===== src/rtl/instr_fetch.sv =====
// instr_fetch: fetch stage that walks the PC, fetches one word per address over
// a req/ack handshake and pushes it into the instruction queue, with redirect/flush.
// Ports:
//   i_clk, i_rst_n        clock, asynchronous active-low reset
//   i_redirect_valid/pc   load a new PC and flush the queue
//   o_mem_req/addr        memory request held until acked, address stable meanwhile
//   i_mem_ack/rdata       request completion and returned instruction word
//   i_q_full              queue full, stalls the push
//   o_q_put/data          one-cycle push strobe and pushed word
//   o_q_flush             one-cycle queue flush pulse, the cycle after a redirect
//   o_pc_out              current fetch PC
module instr_fetch #(
   parameter int unsigned INSTR_WIDTH = 12,
   parameter int unsigned ADDR_WIDTH = 8,
   parameter logic [ADDR_WIDTH-1:0] RESET_PC = '0
) (
   input  logic                   i_clk,
   input  logic                   i_rst_n,
   input  logic                   i_redirect_valid,
   input  logic [ADDR_WIDTH-1:0]  i_redirect_pc,
   output logic                   o_mem_req,
   output logic [ADDR_WIDTH-1:0]  o_mem_addr,
   input  logic                   i_mem_ack,
   input  logic [INSTR_WIDTH-1:0] i_mem_rdata,
   input  logic                   i_q_full,
   output logic                   o_q_put,
   output logic [INSTR_WIDTH-1:0] o_q_data,
   output logic                   o_q_flush,
   output logic [ADDR_WIDTH-1:0]  o_pc_out
);
   typedef enum logic [1:0] {IDLE, REQ, PUSH, DISCARD} state_t;
   state_t r_state, w_state_nxt;
   logic [ADDR_WIDTH-1:0] r_pc, w_pc_nxt, r_req_addr, w_req_addr_nxt;
   logic [INSTR_WIDTH-1:0] r_data, w_data_nxt;
   logic r_flush;
   assign o_mem_req = (r_state == REQ) || (r_state == DISCARD);
   assign o_mem_addr = r_req_addr;
   assign o_q_put = (r_state == PUSH) && !i_q_full && !i_redirect_valid;
   assign o_q_data = r_data;
   assign o_q_flush = r_flush;
   assign o_pc_out = r_pc;
   always_ff @(posedge i_clk or negedge i_rst_n) begin
      if (!i_rst_n) begin
         r_state <= IDLE;
         r_pc <= RESET_PC;
         r_req_addr <= RESET_PC;
         r_data <= '0;
         r_flush <= 1'b0;
      end else begin
         r_state <= w_state_nxt;
         r_pc <= w_pc_nxt;
         r_req_addr <= w_req_addr_nxt;
         r_data <= w_data_nxt;
         r_flush <= i_redirect_valid;
      end
   end
   always_comb begin
      w_state_nxt = r_state;
      w_pc_nxt = r_pc;
      w_req_addr_nxt = r_req_addr;
      w_data_nxt = r_data;
      if (i_redirect_valid) begin
         w_pc_nxt = i_redirect_pc;
         // an unacked request must still complete at its old address, so its
         // response is swallowed in DISCARD instead of abandoning the handshake
         if (r_state == DISCARD || (r_state == REQ && !i_mem_ack)) begin
            w_state_nxt = DISCARD;
         end else begin
            w_state_nxt = REQ;
            w_req_addr_nxt = i_redirect_pc;
         end
      end else begin
         case (r_state)
            IDLE: begin
               w_state_nxt = REQ;
               w_req_addr_nxt = r_pc;
            end
            REQ: if (i_mem_ack) begin
               w_data_nxt = i_mem_rdata;
               w_state_nxt = PUSH;
            end
            PUSH: if (!i_q_full) begin
               w_pc_nxt = r_pc + 1'b1;
               w_req_addr_nxt = r_pc + 1'b1;
               w_state_nxt = REQ;
            end
            DISCARD: if (i_mem_ack) begin
               w_req_addr_nxt = r_pc;
               w_state_nxt = REQ;
            end
            default: w_state_nxt = IDLE;
         endcase
      end
   end
endmodule

===== config.mk =====
export PLATFORM = asap7
export DESIGN_NAME = instr_fetch
export DESIGN_NICKNAME = d
export VERILOG_FILES = /design/src/rtl/instr_fetch.sv
export SDC_FILE = /design/constraint.sdc
export NUM_CORES = 1
export LEC_CHECK = 0
export BUFFER_PORTS_ARGS = -buffer_cell BUFx2_ASAP7_75t_R
export CORE_ASPECT_RATIO = 0.75
export CORE_MARGIN = 1.2
export CORE_UTILIZATION = 50
export CORNER = BC
export DETAILED_ROUTE_END_ITERATION = 10
export PLACE_DENSITY_LB_ADDON = 0.1
export SLEW_MARGIN = 15
export SYNTH_ARGS = -nofsm -noshare
export SYNTH_HDL_FRONTEND = slang
export SYNTH_SLANG_ARGS = --single-unit

===== constraint.sdc =====
# times in ps, capacitances in fF
create_clock -name i_clk -period 400 [get_ports i_clk]
set_input_delay 20 -clock i_clk [delete_from_list [all_inputs] [get_ports i_clk]]
set_output_delay 20 -clock i_clk [all_outputs]
set_load 2 [all_outputs]

# Word-level counts from Yosys, hierarchy flattened
# Index checks and enable logic that the tools add are counted.
# word_totals
register_bits	31
inputBits	25
out_inout_bits	31
wordCells	43
# classes
add_sub_neg	1
eq_ne	8
muxes	13
bitwise	1
reduce_logical	15
# op_table
operator	n
$mux 8	6
$pmux 8 s3	1
$mux 2	5
$ne 3x3->1 const B	3
$add 8x1->8 const B	1
$pmux 2 s4	1
$reduce_and 3->1	2
$eq 2x2->1 const B	2
$ne 2x2->1 const B	2
$reduce_and 4->1	1
$reduce_bool 4->1	1
$logic_and 1x1->1	3
$logic_not 1->1	3
$eq 2x1->1 const B	1
$logic_not 2->1	1
$logic_or 1x1->1	2
$reduce_and 2->1	1
$reduce_bool 2->1	1
$not 1->1	1

# Depth between registers and ports, before layout
# Gate-level depths: netlist (run 1).
# depth
word_depth	5
mapped_depth	8

# Least setup slack after synthesis (run 1)
# Ideal clock, no wire load.
# synth_timing
kind	flip-flop to flip-flop
start	register r_pc[2] (netlist: o_pc_out[2])
end	register r_pc[7] (netlist: o_pc_out[7])
setup_time_ps	15.4
t_arrival_ps	186.0
required_ps	384.6
slack_ps	198.6
path_stages_with_launch	6
n_path_buf	0
cell_sequence	DFFASRHQNx1 > OR5x2 > OR5x1 > OR2x2 > XNOR2x1 > OAI21x1
# synth_via
elab_chain_cells	4
# synth_rtl
element	line	text
start: declaration	33	logic [ADDR_WIDTH-1:0] r_pc, w_pc_nxt, r_req_addr, w_req_addr_nxt;
start signal: assignment	51	r_pc <= w_pc_nxt;
$add 8x1->8	83	w_pc_nxt = r_pc + 1'b1;
$mux 8	82	PUSH: if (!i_q_full) begin
$mux 8	73	case (r_state)
$mux 8	62	if (i_redirect_valid) begin
# No other way between the ends. The select of a mux whose other input is x is not followed.
# A chain may end at the register's enable or synchronous reset.

# Worst setup path in the final report (run 1)
# layout_timing
start	register r_pc[0] (netlist: o_pc_out[0])
end	register r_pc[7] (netlist: o_pc_out[7])
# The elaborated chain is that of the path after synthesis.

==> metrics.md, run 1 <==
| Metric | Value |
|---|---|
| Status | `finished, final reports clean` |
| Reg2reg end | `o_pc_out[7]` |
| M4 routed WL | `around 66 um` |
| Data arrival, critical path | `about 240 ps` |
| Global Route M2 Usage | `0.1574` |
| Final #Nets | `between 300 and 400` |
| Final Setup Violations | `0` |
| DR vias/cell | `~5.9` |
| Max_slew headroom | `0.6762` |
| Yosys cell types | `29` |
| TritonCTS clock tree | `done` |
| Via Count | `about 2000` |
| Crit-path cells | `OR5x2 > OR5x1 > OR2x2 > XNOR2x1 > OAI21x1` |
| Worst Hold Class | `input port to async pin` |
| Starting density of the core | `0.5325` |
| Synth area leaders | `DFFASRHQNx1, NAND2x1, XNOR2x2` |
| Total Power | `457.2 uW` |
| Final ANT Viol Nets | `0` |
| Combinational power share | `0.408` |
| Crit path from | `o_pc_out[0]` |
| Aggregate routed wire length | `480 um` |
| WL per Instance | `1.433 um` |
| R2R depth | `5` |
| Sequential share of power | `0.417` |
| WS Path Type | `flop to flop` |
| Max-slew violations | `0` |
| Post-Synthesis Cells | `~190` |
| Clk Latency, worst-skew pair | `roughly 37 ps` |
| Power Internal | `about 300 uW` |
| WL M2 | `180 um` |
| Initial drt markers | `83` |
| Buf/Inv on CP | `0` |
| Grt ovf | `0` |
| Die W | `approximately 11 um` |
| PwrDens | `approximately 13000 nW/um2` |
| Worst R2R Setup Slack | `between 150 and 200 ps` |
| Share of post-route cells with drive strength above 1 | `0.4227` |
| Critical Path RT | `approximately 420 ps` |
| Maxcap violations | `0` |
| Bufs on Longest Clock Path | `2` |
| Cell area after layout | `approximately 34 um2` |
| Final period util | `0.5530` |
| M4 usage | `0.03173` |
| Number of synthesis warnings | `1` |
| Leak | `roughly 0.017 uW` |
| DRT Pass-1 Iters | `4` |
| Crit path max fanout | `10` |
| GR Util M3 | `0.1105` |
| Cell Rows | `22` |
| Worst-path clk slew | `~23 ps` |
| GRT Total Usage | `0.06640` |
| CP Capture Type | `flop` |
| Switch share | `0.3491` |
| CTS Buf Count | `5` |
| Commonest non-fill, non-tap cells in the layout | `BUFx2, INVx1, DFFASRHQNx1, TIEHIx1, NAND2x1` |
| M3 WL | `about 200 um` |
| Crit-path max cell delay | `approximately 68 ps` |
| Die area | `93.53 um2` |
| Placed inst area | `31.83 um2` |
| RSZ-0062 raised after global routing | `no` |
| Mapped cell area | `~26 um2` |
| Max Freq | `4520 MHz` |
| Number of global-route vias before repair | `between 1500 and 2000` |
| Area of the core | `approximately 49 um2` |
| Yosys reg bits | `31` |
| Max VDD drop | `slightly below 4000 uV` |
| I/O Pins | `between 50 and 60` |
| Yosys top cell by area | `DFFASRHQNx1` |
| Largest net degree at the start of global routing | `32` |
| Drt drc | `0` |
| Final Hold Vio Count | `0` |
| Crit path time final | `between 200 and 250 ps` |
| Post-CTS Setup Bufs | `0` |
| Slowest CP cell | `DFFASRHQNx1` |
| Cell at the root of the clock tree | `BUFx2` |
| Busiest grt layer | `M2` |
| Sequential share of the synthesized area | `0.4468` |
| Layout Skew | `around 3.0 ps` |
| RD Place Congestion | `0.5426` |
| Diodes inserted | `0` |
| Number of port buffers | `55` |
| CTS Sinks | `31` |
| CP top delay family | `simple AND/OR/NAND/NOR gates` |
| Sw Pwr | `between 150 and 200 uW` |
| Layout area overhead | `29.16%` |
| Slew @ Worst Pin | `around 100 ps` |
| Commonest non-fill, non-tap cell in the layout | `BUFx2` |
| Top cell type's share of synthesized area | `0.4468` |
| Setup_tns | `0 ps` |
| Syn Area/Cell | `0.1377 um2` |
| H-tree levels | `2` |
| First-pass GRT wire length | `~810 um` |
| Clock power share | `0.174` |
| Crit. path cell count | `5` |
| DP HPWL | `361.3 um` |
| Die H | `roughly 8.7 um` |
| Setup crit end | `o_pc_out[7]` |
| CP startpoint kind | `flop` |
| Worst R2R Start | `o_pc_out[0]` |
| Hold_ws | `3.982 ps` |
area by class of cell:
class	count	area (um2)
Fill cell	307	15.43
Multi-Input combinational cell	112	11.87
Sequential cell	31	11.75
Timing Repair Buffer	74	5.395
Inverter	35	1.560
Tie cell	31	1.356
Tap cell	44	1.283
Clock buffer	7	0.6707
Clock inverter	1	0.08748
sequential cells by signal (all words and copies together) (netlist names):
signal	cells
o_q_data	12
o_pc_out	8
o_mem_addr	8
r_state	2
o_q_flush	1
stage by stage:
step | worst slack, ps | cells | utilization
final | 178.8 | 335 | 0.6877
after global routing | 172.7 | 335 | 0.6877
after CTS | 178.7 | 335 | 0.6877
after detailed placement | 160.5 | 308 | 0.6443
after global placement | 161.8 | 308 | 0.6443
after floorplan | 198.6 | 221 | -
cell families (layout without fill, tap and decap cells):
family | Yosys count | after routing | share of synthesized area
other cells | 1 | 31 | 0.001663
flops | 31 | 31 | 0.4468
simple gates | 57 | 57 | 0.2001
buf+inv | 47 | 117 | 0.1003
compound gates | 43 | 43 | 0.1774
xor+xnor | 12 | 12 | 0.07373
Yosys cell counts:
cell type	count
INVx1	34
OR4x1	2
NAND2x1	25
OR4x2	2
OR5x1	3
AO21x2	1
AOI22x1	4
AND4x1	1
BUFx6f	2
OR2x2	4
OA21x2	15
BUFx5	1
OR3x1	6
AO221x1	1
INVx3	1
BUFx3	1
AO21x1	9
AND3x1	7
DFFASRHQNx1	31
OA211x2	2
BUFx2	8
XNOR2x1	1
NOR2x1	2
OAI21x1	11
TIEHIx1	1
XNOR2x2	11
OR3x4	1
AND2x2	3
OR5x2	1
power by group through the flow:
stage | Combinational [uW] | Clock (uW) | Sequential, uW
floorplan | 140 | 0 | 187
global placement | 183 | 0 | 194
detailed placement | 184 | 0 | 195
CTS | 189 | 81.3 | 191
global route | 197 | 85.1 | 194
finish | 187 | 79.6 | 191
how the worst min path moves through the flow:
stage	from	end	slack (ps)	cells past startpoint
finish	i_rst_n	o_q_data[9]	4	2
floorplan	i_rst_n	o_mem_addr[0]	3	0
CTS	i_mem_ack	r_state[1]	4	3
global placement	i_mem_rdata[10]	o_q_data[10]	36	2
detailed placement	i_mem_rdata[10]	o_q_data[10]	36	2
global route	i_mem_ack	r_state[1]	3	3
routing by layer:
layer,share of wire,vias to the layer above
M7,0,-
M3,0.42,140
M1,-,777
M5,0.063,0
M4,0.14,35
M6,0,0
M2,0.38,1014
repair_timing:
| item | in CTS | in global routing |
|---|---|---|
| endpoints found under the hold margin | 43 | 0 |
| resized for setup | 0 | 0 |
| endpoints found under the setup margin | 0 | 0 |
| hold buffers | 19 | 0 |
Note: power is estimated with default switching activity, not from simulation.
==> run 2, diff against run 1 <==
clock period = 230 ps   (was 400 ps; I/O delays follow)
==> run 2 against run 1 <==
Compared with the run above:
- the run now ends with hold timing unresolved
- worst setup slack worse by 160 ps
- sequential cell count unchanged
- fmax rose by 4.4%
- global-route usage grew 0.84 points
- power grew 82%
- largest power group is now combinational logic
==> metrics.md, run 2 (synthesis results as in run 1) <==
| Metric | Value |
|---|---|
| Status | `finished, violations left (was finished, final reports clean)` |
| Failing checks | `hold timing` |
| Max Freq | `4718 MHz (was 4520 MHz)` |
| CP Capture Type | `flop (unchanged)` |
| Placed cells | `317 (was 308)` |
| Via Count | `2154 (was 1966)` |
| Final Setup Violations | `0 (unchanged)` |
| Sw Pwr | `285.0 uW (was 159.6 uW)` |
| Cell area after layout | `36.45 um2 (was 33.97 um2)` |
| Leak | `0.01861 uW (was 0.01692 uW)` |
| Cell Rows | `22 (unchanged)` |
| PwrDens | `22800 nW/um2 (was 13460 nW/um2)` |
| Data arrival, critical path | `238 ps (was 244 ps)` |
| WS Path Type | `flop to flop (unchanged)` |
| DP HPWL | `403.1 um (was 361.3 um)` |
| Final ANT Viol Nets | `0 (unchanged)` |
| Bufs on Longest Clock Path | `2 (unchanged)` |
| Critical Path RT | `256 ps (was 423 ps)` |
| Commonest non-fill, non-tap cells in the layout | `BUFx2, INVx1, DFFASRHQNx1, TIEHIx1, NAND2x1 (unchanged)` |
| Buf/Inv on CP | `1 (was 0)` |
| M3 WL | `253 um (was 202 um)` |
| Slowest CP cell | `OR5x2 (was DFFASRHQNx1)` |
| Crit-path cells | `OR5x2 > OR5x1 > OR2x2 > XNOR2x1 > OAI21x1 > BUFx2 (was OR5x2 > OR5x1 > OR2x2 > XNOR2x1 > OAI21x1)` |
| Crit path max fanout | `6 (was 10)` |
| Area of the core | `49.40 um2 (unchanged)` |
| Post-CTS Setup Bufs | `0 (unchanged)` |
| WL M2 | `203 um (was 180 um)` |
| Largest net degree at the start of global routing | `32 (unchanged)` |
| FILL cells | `299 (was 307)` |
| M4 routed WL | `58 um (was 66 um)` |
| Placement Setup Slack | `35.73 ps (was 160.5 ps)` |
| Die W | `10.77 um (unchanged)` |
| Reg2reg end | `o_pc_out[7] (unchanged)` |
| Clk Latency, worst-skew pair | `37 ps (about the same)` |
| H-tree levels | `2 (unchanged)` |
| Aggregate routed wire length | `546 um (was 480 um)` |
| DRT Pass-1 Iters | `2 (was 4)` |
| Slew @ Worst Pin | `106.3 ps (was 103.6 ps)` |
| I/O Pins | `56 (unchanged)` |
| Worst R2R Start | `o_pc_out[4] (was o_pc_out[0])` |
| Layout area overhead | `38.58% (was 29.16%)` |
| Final period util | `0.9216 (was 0.5530)` |
| Max-slew violations | `0 (unchanged)` |
| Final Hold Vio Count | `10 (was 0)` |
| Crit path time final | `212.0 ps (was 221.2 ps)` |
| Maxcap violations | `0 (unchanged)` |
| CP top delay family | `simple AND/OR/NAND/NOR gates (unchanged)` |
| CTS Sinks | `31 (unchanged)` |
| Setup_tns | `0 ps (unchanged)` |
| Cell at the root of the clock tree | `BUFx2 (unchanged)` |
| Post-route setup slack | `18.04 ps (was 178.8 ps)` |
| Grt ovf | `0 (unchanged)` |
| Power Internal | `546.0 uW (was 297.6 uW)` |
| Crit-path max cell delay | `50 ps (was 68 ps)` |
| GRT Total Usage | `0.07484 (was 0.06640)` |
| Final #Nets | `346 (was 315)` |
| CP startpoint kind | `flop (unchanged)` |
| TritonCTS clock tree | `done (unchanged)` |
| CTS Buf Count | `5 (unchanged)` |
| Worst Hold Class | `input port to async pin (unchanged)` |
| Sequential share of power | `0.387 (was 0.417)` |
| Number of port buffers | `55 (unchanged)` |
| DR vias/cell | `5.885 (was 5.869)` |
| Share of post-route cells with drive strength above 1 | `0.4783 (was 0.4227)` |
| First-pass GRT wire length | `906 um (was 807 um)` |
| Drt drc | `0 (unchanged)` |
| Max VDD drop | `6702 uV (was 3861 uV)` |
| Clock power share | `0.184 (was 0.174)` |
| Starting density of the core | `0.5325 (unchanged)` |
| Switch share | `0.3429 (was 0.3491)` |
| Worst R2R Setup Slack | `18 ps (was 179 ps)` |
| RSZ-0062 raised after global routing | `no (unchanged)` |
| Max_slew headroom | `0.6678 (was 0.6762)` |
| Final Non-Filler Cells | `366 (was 335)` |
| Die area | `93.53 um2 (unchanged)` |
| Die H | `8.681 um (unchanged)` |
| Layout Skew | `2.758 ps (was 2.951 ps)` |
| Commonest non-fill, non-tap cell in the layout | `BUFx2 (unchanged)` |
| Diodes inserted | `0 (unchanged)` |
| R2R depth | `6 (was 5)` |
| Combinational power share | `0.428 (was 0.408)` |
| Max reg flops | `12 (unchanged)` |
| Placed inst area | `32.62 um2 (was 31.83 um2)` |
| Number of global-route vias before repair | `2053 (was 1863)` |
| Hold_ws | `-3.106 ps (was 3.982 ps)` |
| RD Place Congestion | `0.5350 (was 0.5426)` |
| Initial drt markers | `52 (was 83)` |
| WL per Instance | `1.492 um (was 1.433 um)` |
| Worst-path clk slew | `22 ps (was 23 ps)` |
run 2: repair_timing:
item / CTS / global route
endpoints found under the setup margin: 0 / 0
hold buffers: 40 / 1
resized for setup: 0 / 0
endpoints found under the hold margin: 52 / 1
run 2: cell type report:
type | instances | area [um2] | share of cell area
clock buffers | 7 | 0.7727 | 0.02120
clock inverters | 1 | 0.07290 | 0.002000
inverters | 35 | 1.560 | 0.04280
multi-input cells | 112 | 11.87 | 0.3256
flip-flops and latches | 31 | 11.75 | 0.3224
well taps | 44 | 1.283 | 0.03520
tie cells | 31 | 1.356 | 0.03720
repair buffers | 105 | 7.786 | 0.2136
run 2: worst max-delay path by stage:
stage,to,depth (start not counted),start
floorplan,o_pc_out[7],5,o_pc_out[2]
global placement,o_pc_out[7],5,o_pc_out[4]
detailed placement,o_pc_out[7],5,o_pc_out[4]
CTS,o_pc_out[7],6,o_pc_out[4]
global route,o_pc_out[7],6,o_pc_out[4]
finish,o_pc_out[7],6,o_pc_out[4]
run 2: metrics by stage:
stage	hold WS [ps]	power (uW)	utilization
after floorplan	-5.404	567.9	-
after detailed placement	27.97	670.7	0.6603
final	-3.106	831.0	0.7379
after global routing	0.4360	861.8	0.7379
after CTS	0.09768	833.5	0.7364
after global placement	27.83	667.4	0.6603
run 2: routing by layer:
layer,vias up,part of all wire,GRT usage
M1,839,-,-
M4,37,0.11,0.03173
M3,134,0.46,0.1393
M7,-,0,0
M5,0,0.057,0.02948
M2,1144,0.37,0.1683
M6,0,0,0
run 2: power by group through the flow:
stage                     sequential (uW)  clock (uW)  combinational (uW)
final                                 322         153                 356
after global placement                327           0                 340
after floorplan                       324           0                 243
after detailed placement              328           0                 343
after global routing                  326         160                 375
after CTS                             322         153                 358
run 2: worst reg2reg max path, delay by kind of cell (launching register included):
| kind | cells | stage delay (ps) |
|---|---|---|
| simple gates | 3 | 111 |
| flops | 1 | 50 |
| xor+xnor | 1 | 16 |
| buf+inv | 1 | 15 |
| compound gates | 1 | 9 |
==> run 3, diff against run 2 <==
CORE_UTILIZATION = 48   (was 50)
clock period = 235 ps   (was 230 ps; I/O delays follow)
==> run 3 against run 2 <==
Compared with the run above:
- the flow now finishes without violations
- design area decreased by 0.16%
- fmax is 0.24% lower
- clock skew barely moved
- power fell by 4.0%
- first-iteration DRC count decreased by 33%
- clock power down 12%
- count of clock-buffer cells in the layout increased by 1
- critical path depth is the same
- sequential share of layout area rose by 0.052 points
- sequential power fell by 2%
- non-clock buffer count unchanged
- wire length is 1.3% higher
- highest routed layer unchanged
==> metrics.md, run 3 (synthesis results as in run 1) <==
| Metric | Value |
|---|---|
| Status | `finished, final reports clean (was finished, violations left)` |
| H-tree levels | `2 (unchanged)` |
| CP Capture Type | `flop (unchanged)` |
| Final Setup Violations | `0 (unchanged)` |
| R2R depth | `6 (unchanged)` |
| Crit-path max cell delay | `50 ps (about the same)` |
| Share of post-route cells with drive strength above 1 | `0.4783 (unchanged)` |
| Critical Path RT | `259 ps (was 256 ps)` |
| Die W | `10.95 um (was 10.77 um)` |
| FILL cells | `334 (was 299)` |
| Min-Delay Path Depth | `3` |
| Maxcap violations | `0 (unchanged)` |
| CP top delay family | `simple AND/OR/NAND/NOR gates (unchanged)` |
| Final core utilization | `0.6912 (was 0.7379)` |
| DR vias/cell | `5.698 (was 5.885)` |
| Cell Rows | `23 (was 22)` |
| Diodes inserted | `0 (unchanged)` |
| Buf/Inv on CP | `1 (unchanged)` |
| Drt drc | `0 (unchanged)` |
| Crit. path cell count | `6 (unchanged)` |
| Bufs on Longest Clock Path | `2 (unchanged)` |
| Starting density of the core | `0.4996 (was 0.5325)` |
| Max Freq | `4706 MHz (was 4718 MHz)` |
| Worst R2R Setup Slack | `23 ps (was 18 ps)` |
| RSZ-0062 raised after global routing | `no (unchanged)` |
| Slowest CP cell | `OR5x2 (unchanged)` |
| PwrDens | `21930 nW/um2 (was 22800 nW/um2)` |
| Max VDD drop | `7420 uV (was 6702 uV)` |
| Max-slew violations | `0 (unchanged)` |
| CTS Buf Count | `5 (unchanged)` |
| Final Non-Filler Cells | `368 (was 366)` |
| Data arrival, critical path | `237 ps (was 238 ps)` |
| Area of the core | `52.65 um2 (was 49.40 um2)` |
| Leak | `0.01846 uW (was 0.01861 uW)` |
| Max reg flops | `12 (unchanged)` |
| M4 routed WL | `49 um (was 58 um)` |
| Cell at the root of the clock tree | `BUFx2 (unchanged)` |
| WL M2 | `226 um (was 203 um)` |
| RD Place Congestion | `0.5336 (was 0.5350)` |
| Crit-path cells | `OR5x2 > OR5x1 > OR2x2 > XNOR2x1 > OAI21x1 > BUFx2 (unchanged)` |
| Clk Latency, worst-skew pair | `37 ps (about the same)` |
| Max_slew headroom | `0.6755 (was 0.6678)` |
| Die area | `96.44 um2 (was 93.53 um2)` |
| Commonest non-fill, non-tap cells in the layout | `BUFx2, INVx1, DFFASRHQNx1, TIEHIx1, NAND2x1 (unchanged)` |
| Number of port buffers | `55 (unchanged)` |
| WS Path Type | `flop to flop (unchanged)` |
| Layout Skew | `2.721 ps (was 2.758 ps)` |
| First-pass GRT wire length | `923 um (was 906 um)` |
| CP startpoint kind | `flop (unchanged)` |
| Final #Nets | `346 (unchanged)` |
| Grt ovf | `0 (unchanged)` |
| Via Count | `2097 (was 2154)` |
| Number of global-route vias before repair | `2018 (was 2053)` |
| Worst-path clk slew | `21 ps (was 22 ps)` |
| Die H | `8.810 um (was 8.681 um)` |
| Total Power | `798.0 uW (was 831.0 uW)` |
| DRT Pass-1 Iters | `3 (was 2)` |
| WL per Instance | `1.503 um (was 1.492 um)` |
| Post_cts resized | `0 (unchanged)` |
| Final period util | `0.9042 (was 0.9216)` |
| Worst Hold Class | `input port to flop (was input port to async pin)` |
| Largest net degree at the start of global routing | `32 (unchanged)` |
| Initial drt markers | `35 (was 52)` |
| TritonCTS clock tree | `done (unchanged)` |
| Setup_tns | `0 ps (unchanged)` |
| I/O Pins | `56 (unchanged)` |
| CTS Sinks | `31 (unchanged)` |
| Commonest non-fill, non-tap cell in the layout | `BUFx2 (unchanged)` |
| GRT Total Usage | `0.07377 (was 0.07484)` |
| Slew @ Worst Pin | `103.8 ps (was 106.3 ps)` |
| Placed cells | `318 (was 317)` |
| M3 WL | `246 um (was 253 um)` |
| Final Hold Vio Count | `0 (was 10)` |
| Aggregate routed wire length | `553 um (was 546 um)` |
| DP HPWL | `406.7 um (was 403.1 um)` |
| Final ANT Viol Nets | `0 (unchanged)` |
| Crit path max fanout | `6 (unchanged)` |
| Crit path time final | `212.5 ps (was 212.0 ps)` |
| Layout area overhead | `38.36% (was 38.58%)` |
[run 3: changes by cell type in the layout (fill, tap and decap cells not counted), sizes merged]
cell,delta
BUF,+1
INV,-1
[run 3: path summary, 6_finish.rpt]
check / from / endpoint
setup / recovery: o_pc_out[4] / o_pc_out[7]
hold / removal: i_redirect_pc[6] / o_pc_out[6]
min in group asynchronous: i_rst_n / o_mem_addr[4]
max in group asynchronous: i_rst_n / r_state[1]
hold reg to reg: o_mem_addr[7] / o_mem_addr[7]
setup reg to reg: o_pc_out[4] / o_pc_out[7]
[run 3: what timing repair did]
| action | in CTS | in global routing |
|---|---|---|
| setup buffers | 0 | 0 |
| endpoints found under the hold margin | 52 | 2 |
| hold buffers | 41 | 1 |
[run 3: final cells by class]
cell class	count	area [um2]	share of cell area
multi-input combinational	112	11.87	0.3261
sequential	31	11.75	0.3229
timing repair buffer	105	7.771	0.2135
inverter	35	1.560	0.04287
tie	31	1.356	0.03726
tap	46	1.341	0.03686
clock buffer	8	0.7436	0.02043
[run 3: through the flow]
| stage | cell area [um2] | worst slack (ps) | hold WS, ps |
|---|---|---|---|
| 3_5_place_dp | 32.59 | 32.83 | 28.16 |
| 3_3_place_gp | 32.59 | 35.72 | 28.07 |
| 4_1_cts | 36.32 | 22.72 | 1.398 |
| 5_1_grt | 36.39 | 17.51 | 1.763 |
| 6_report | 36.39 | 22.52 | 3.167 |
| 2_1_floorplan | 27.61 | 33.61 | -5.154 |
[run 3: metal layers]
layer,vias up,GRT usage,part of all wire
M1,839,-,-
M2,1103,0.1723,0.41
M3,118,0.1354,0.44
M4,37,0.02502,0.089
M5,0,0.03033,0.056
M6,0,0,0
M7,-,0,0
[run 3: tightest hold or removal path, cell delays in order]
cell and delay [ps]:
BUFx2 11, BUFx2 14, AO21x2 17
[run 3: power breakdown]
part	internal (uW)	switching, uW	total (uW)
logic	183	164	347
clock network	67.9	66.5	134
registers	273	43.8	317
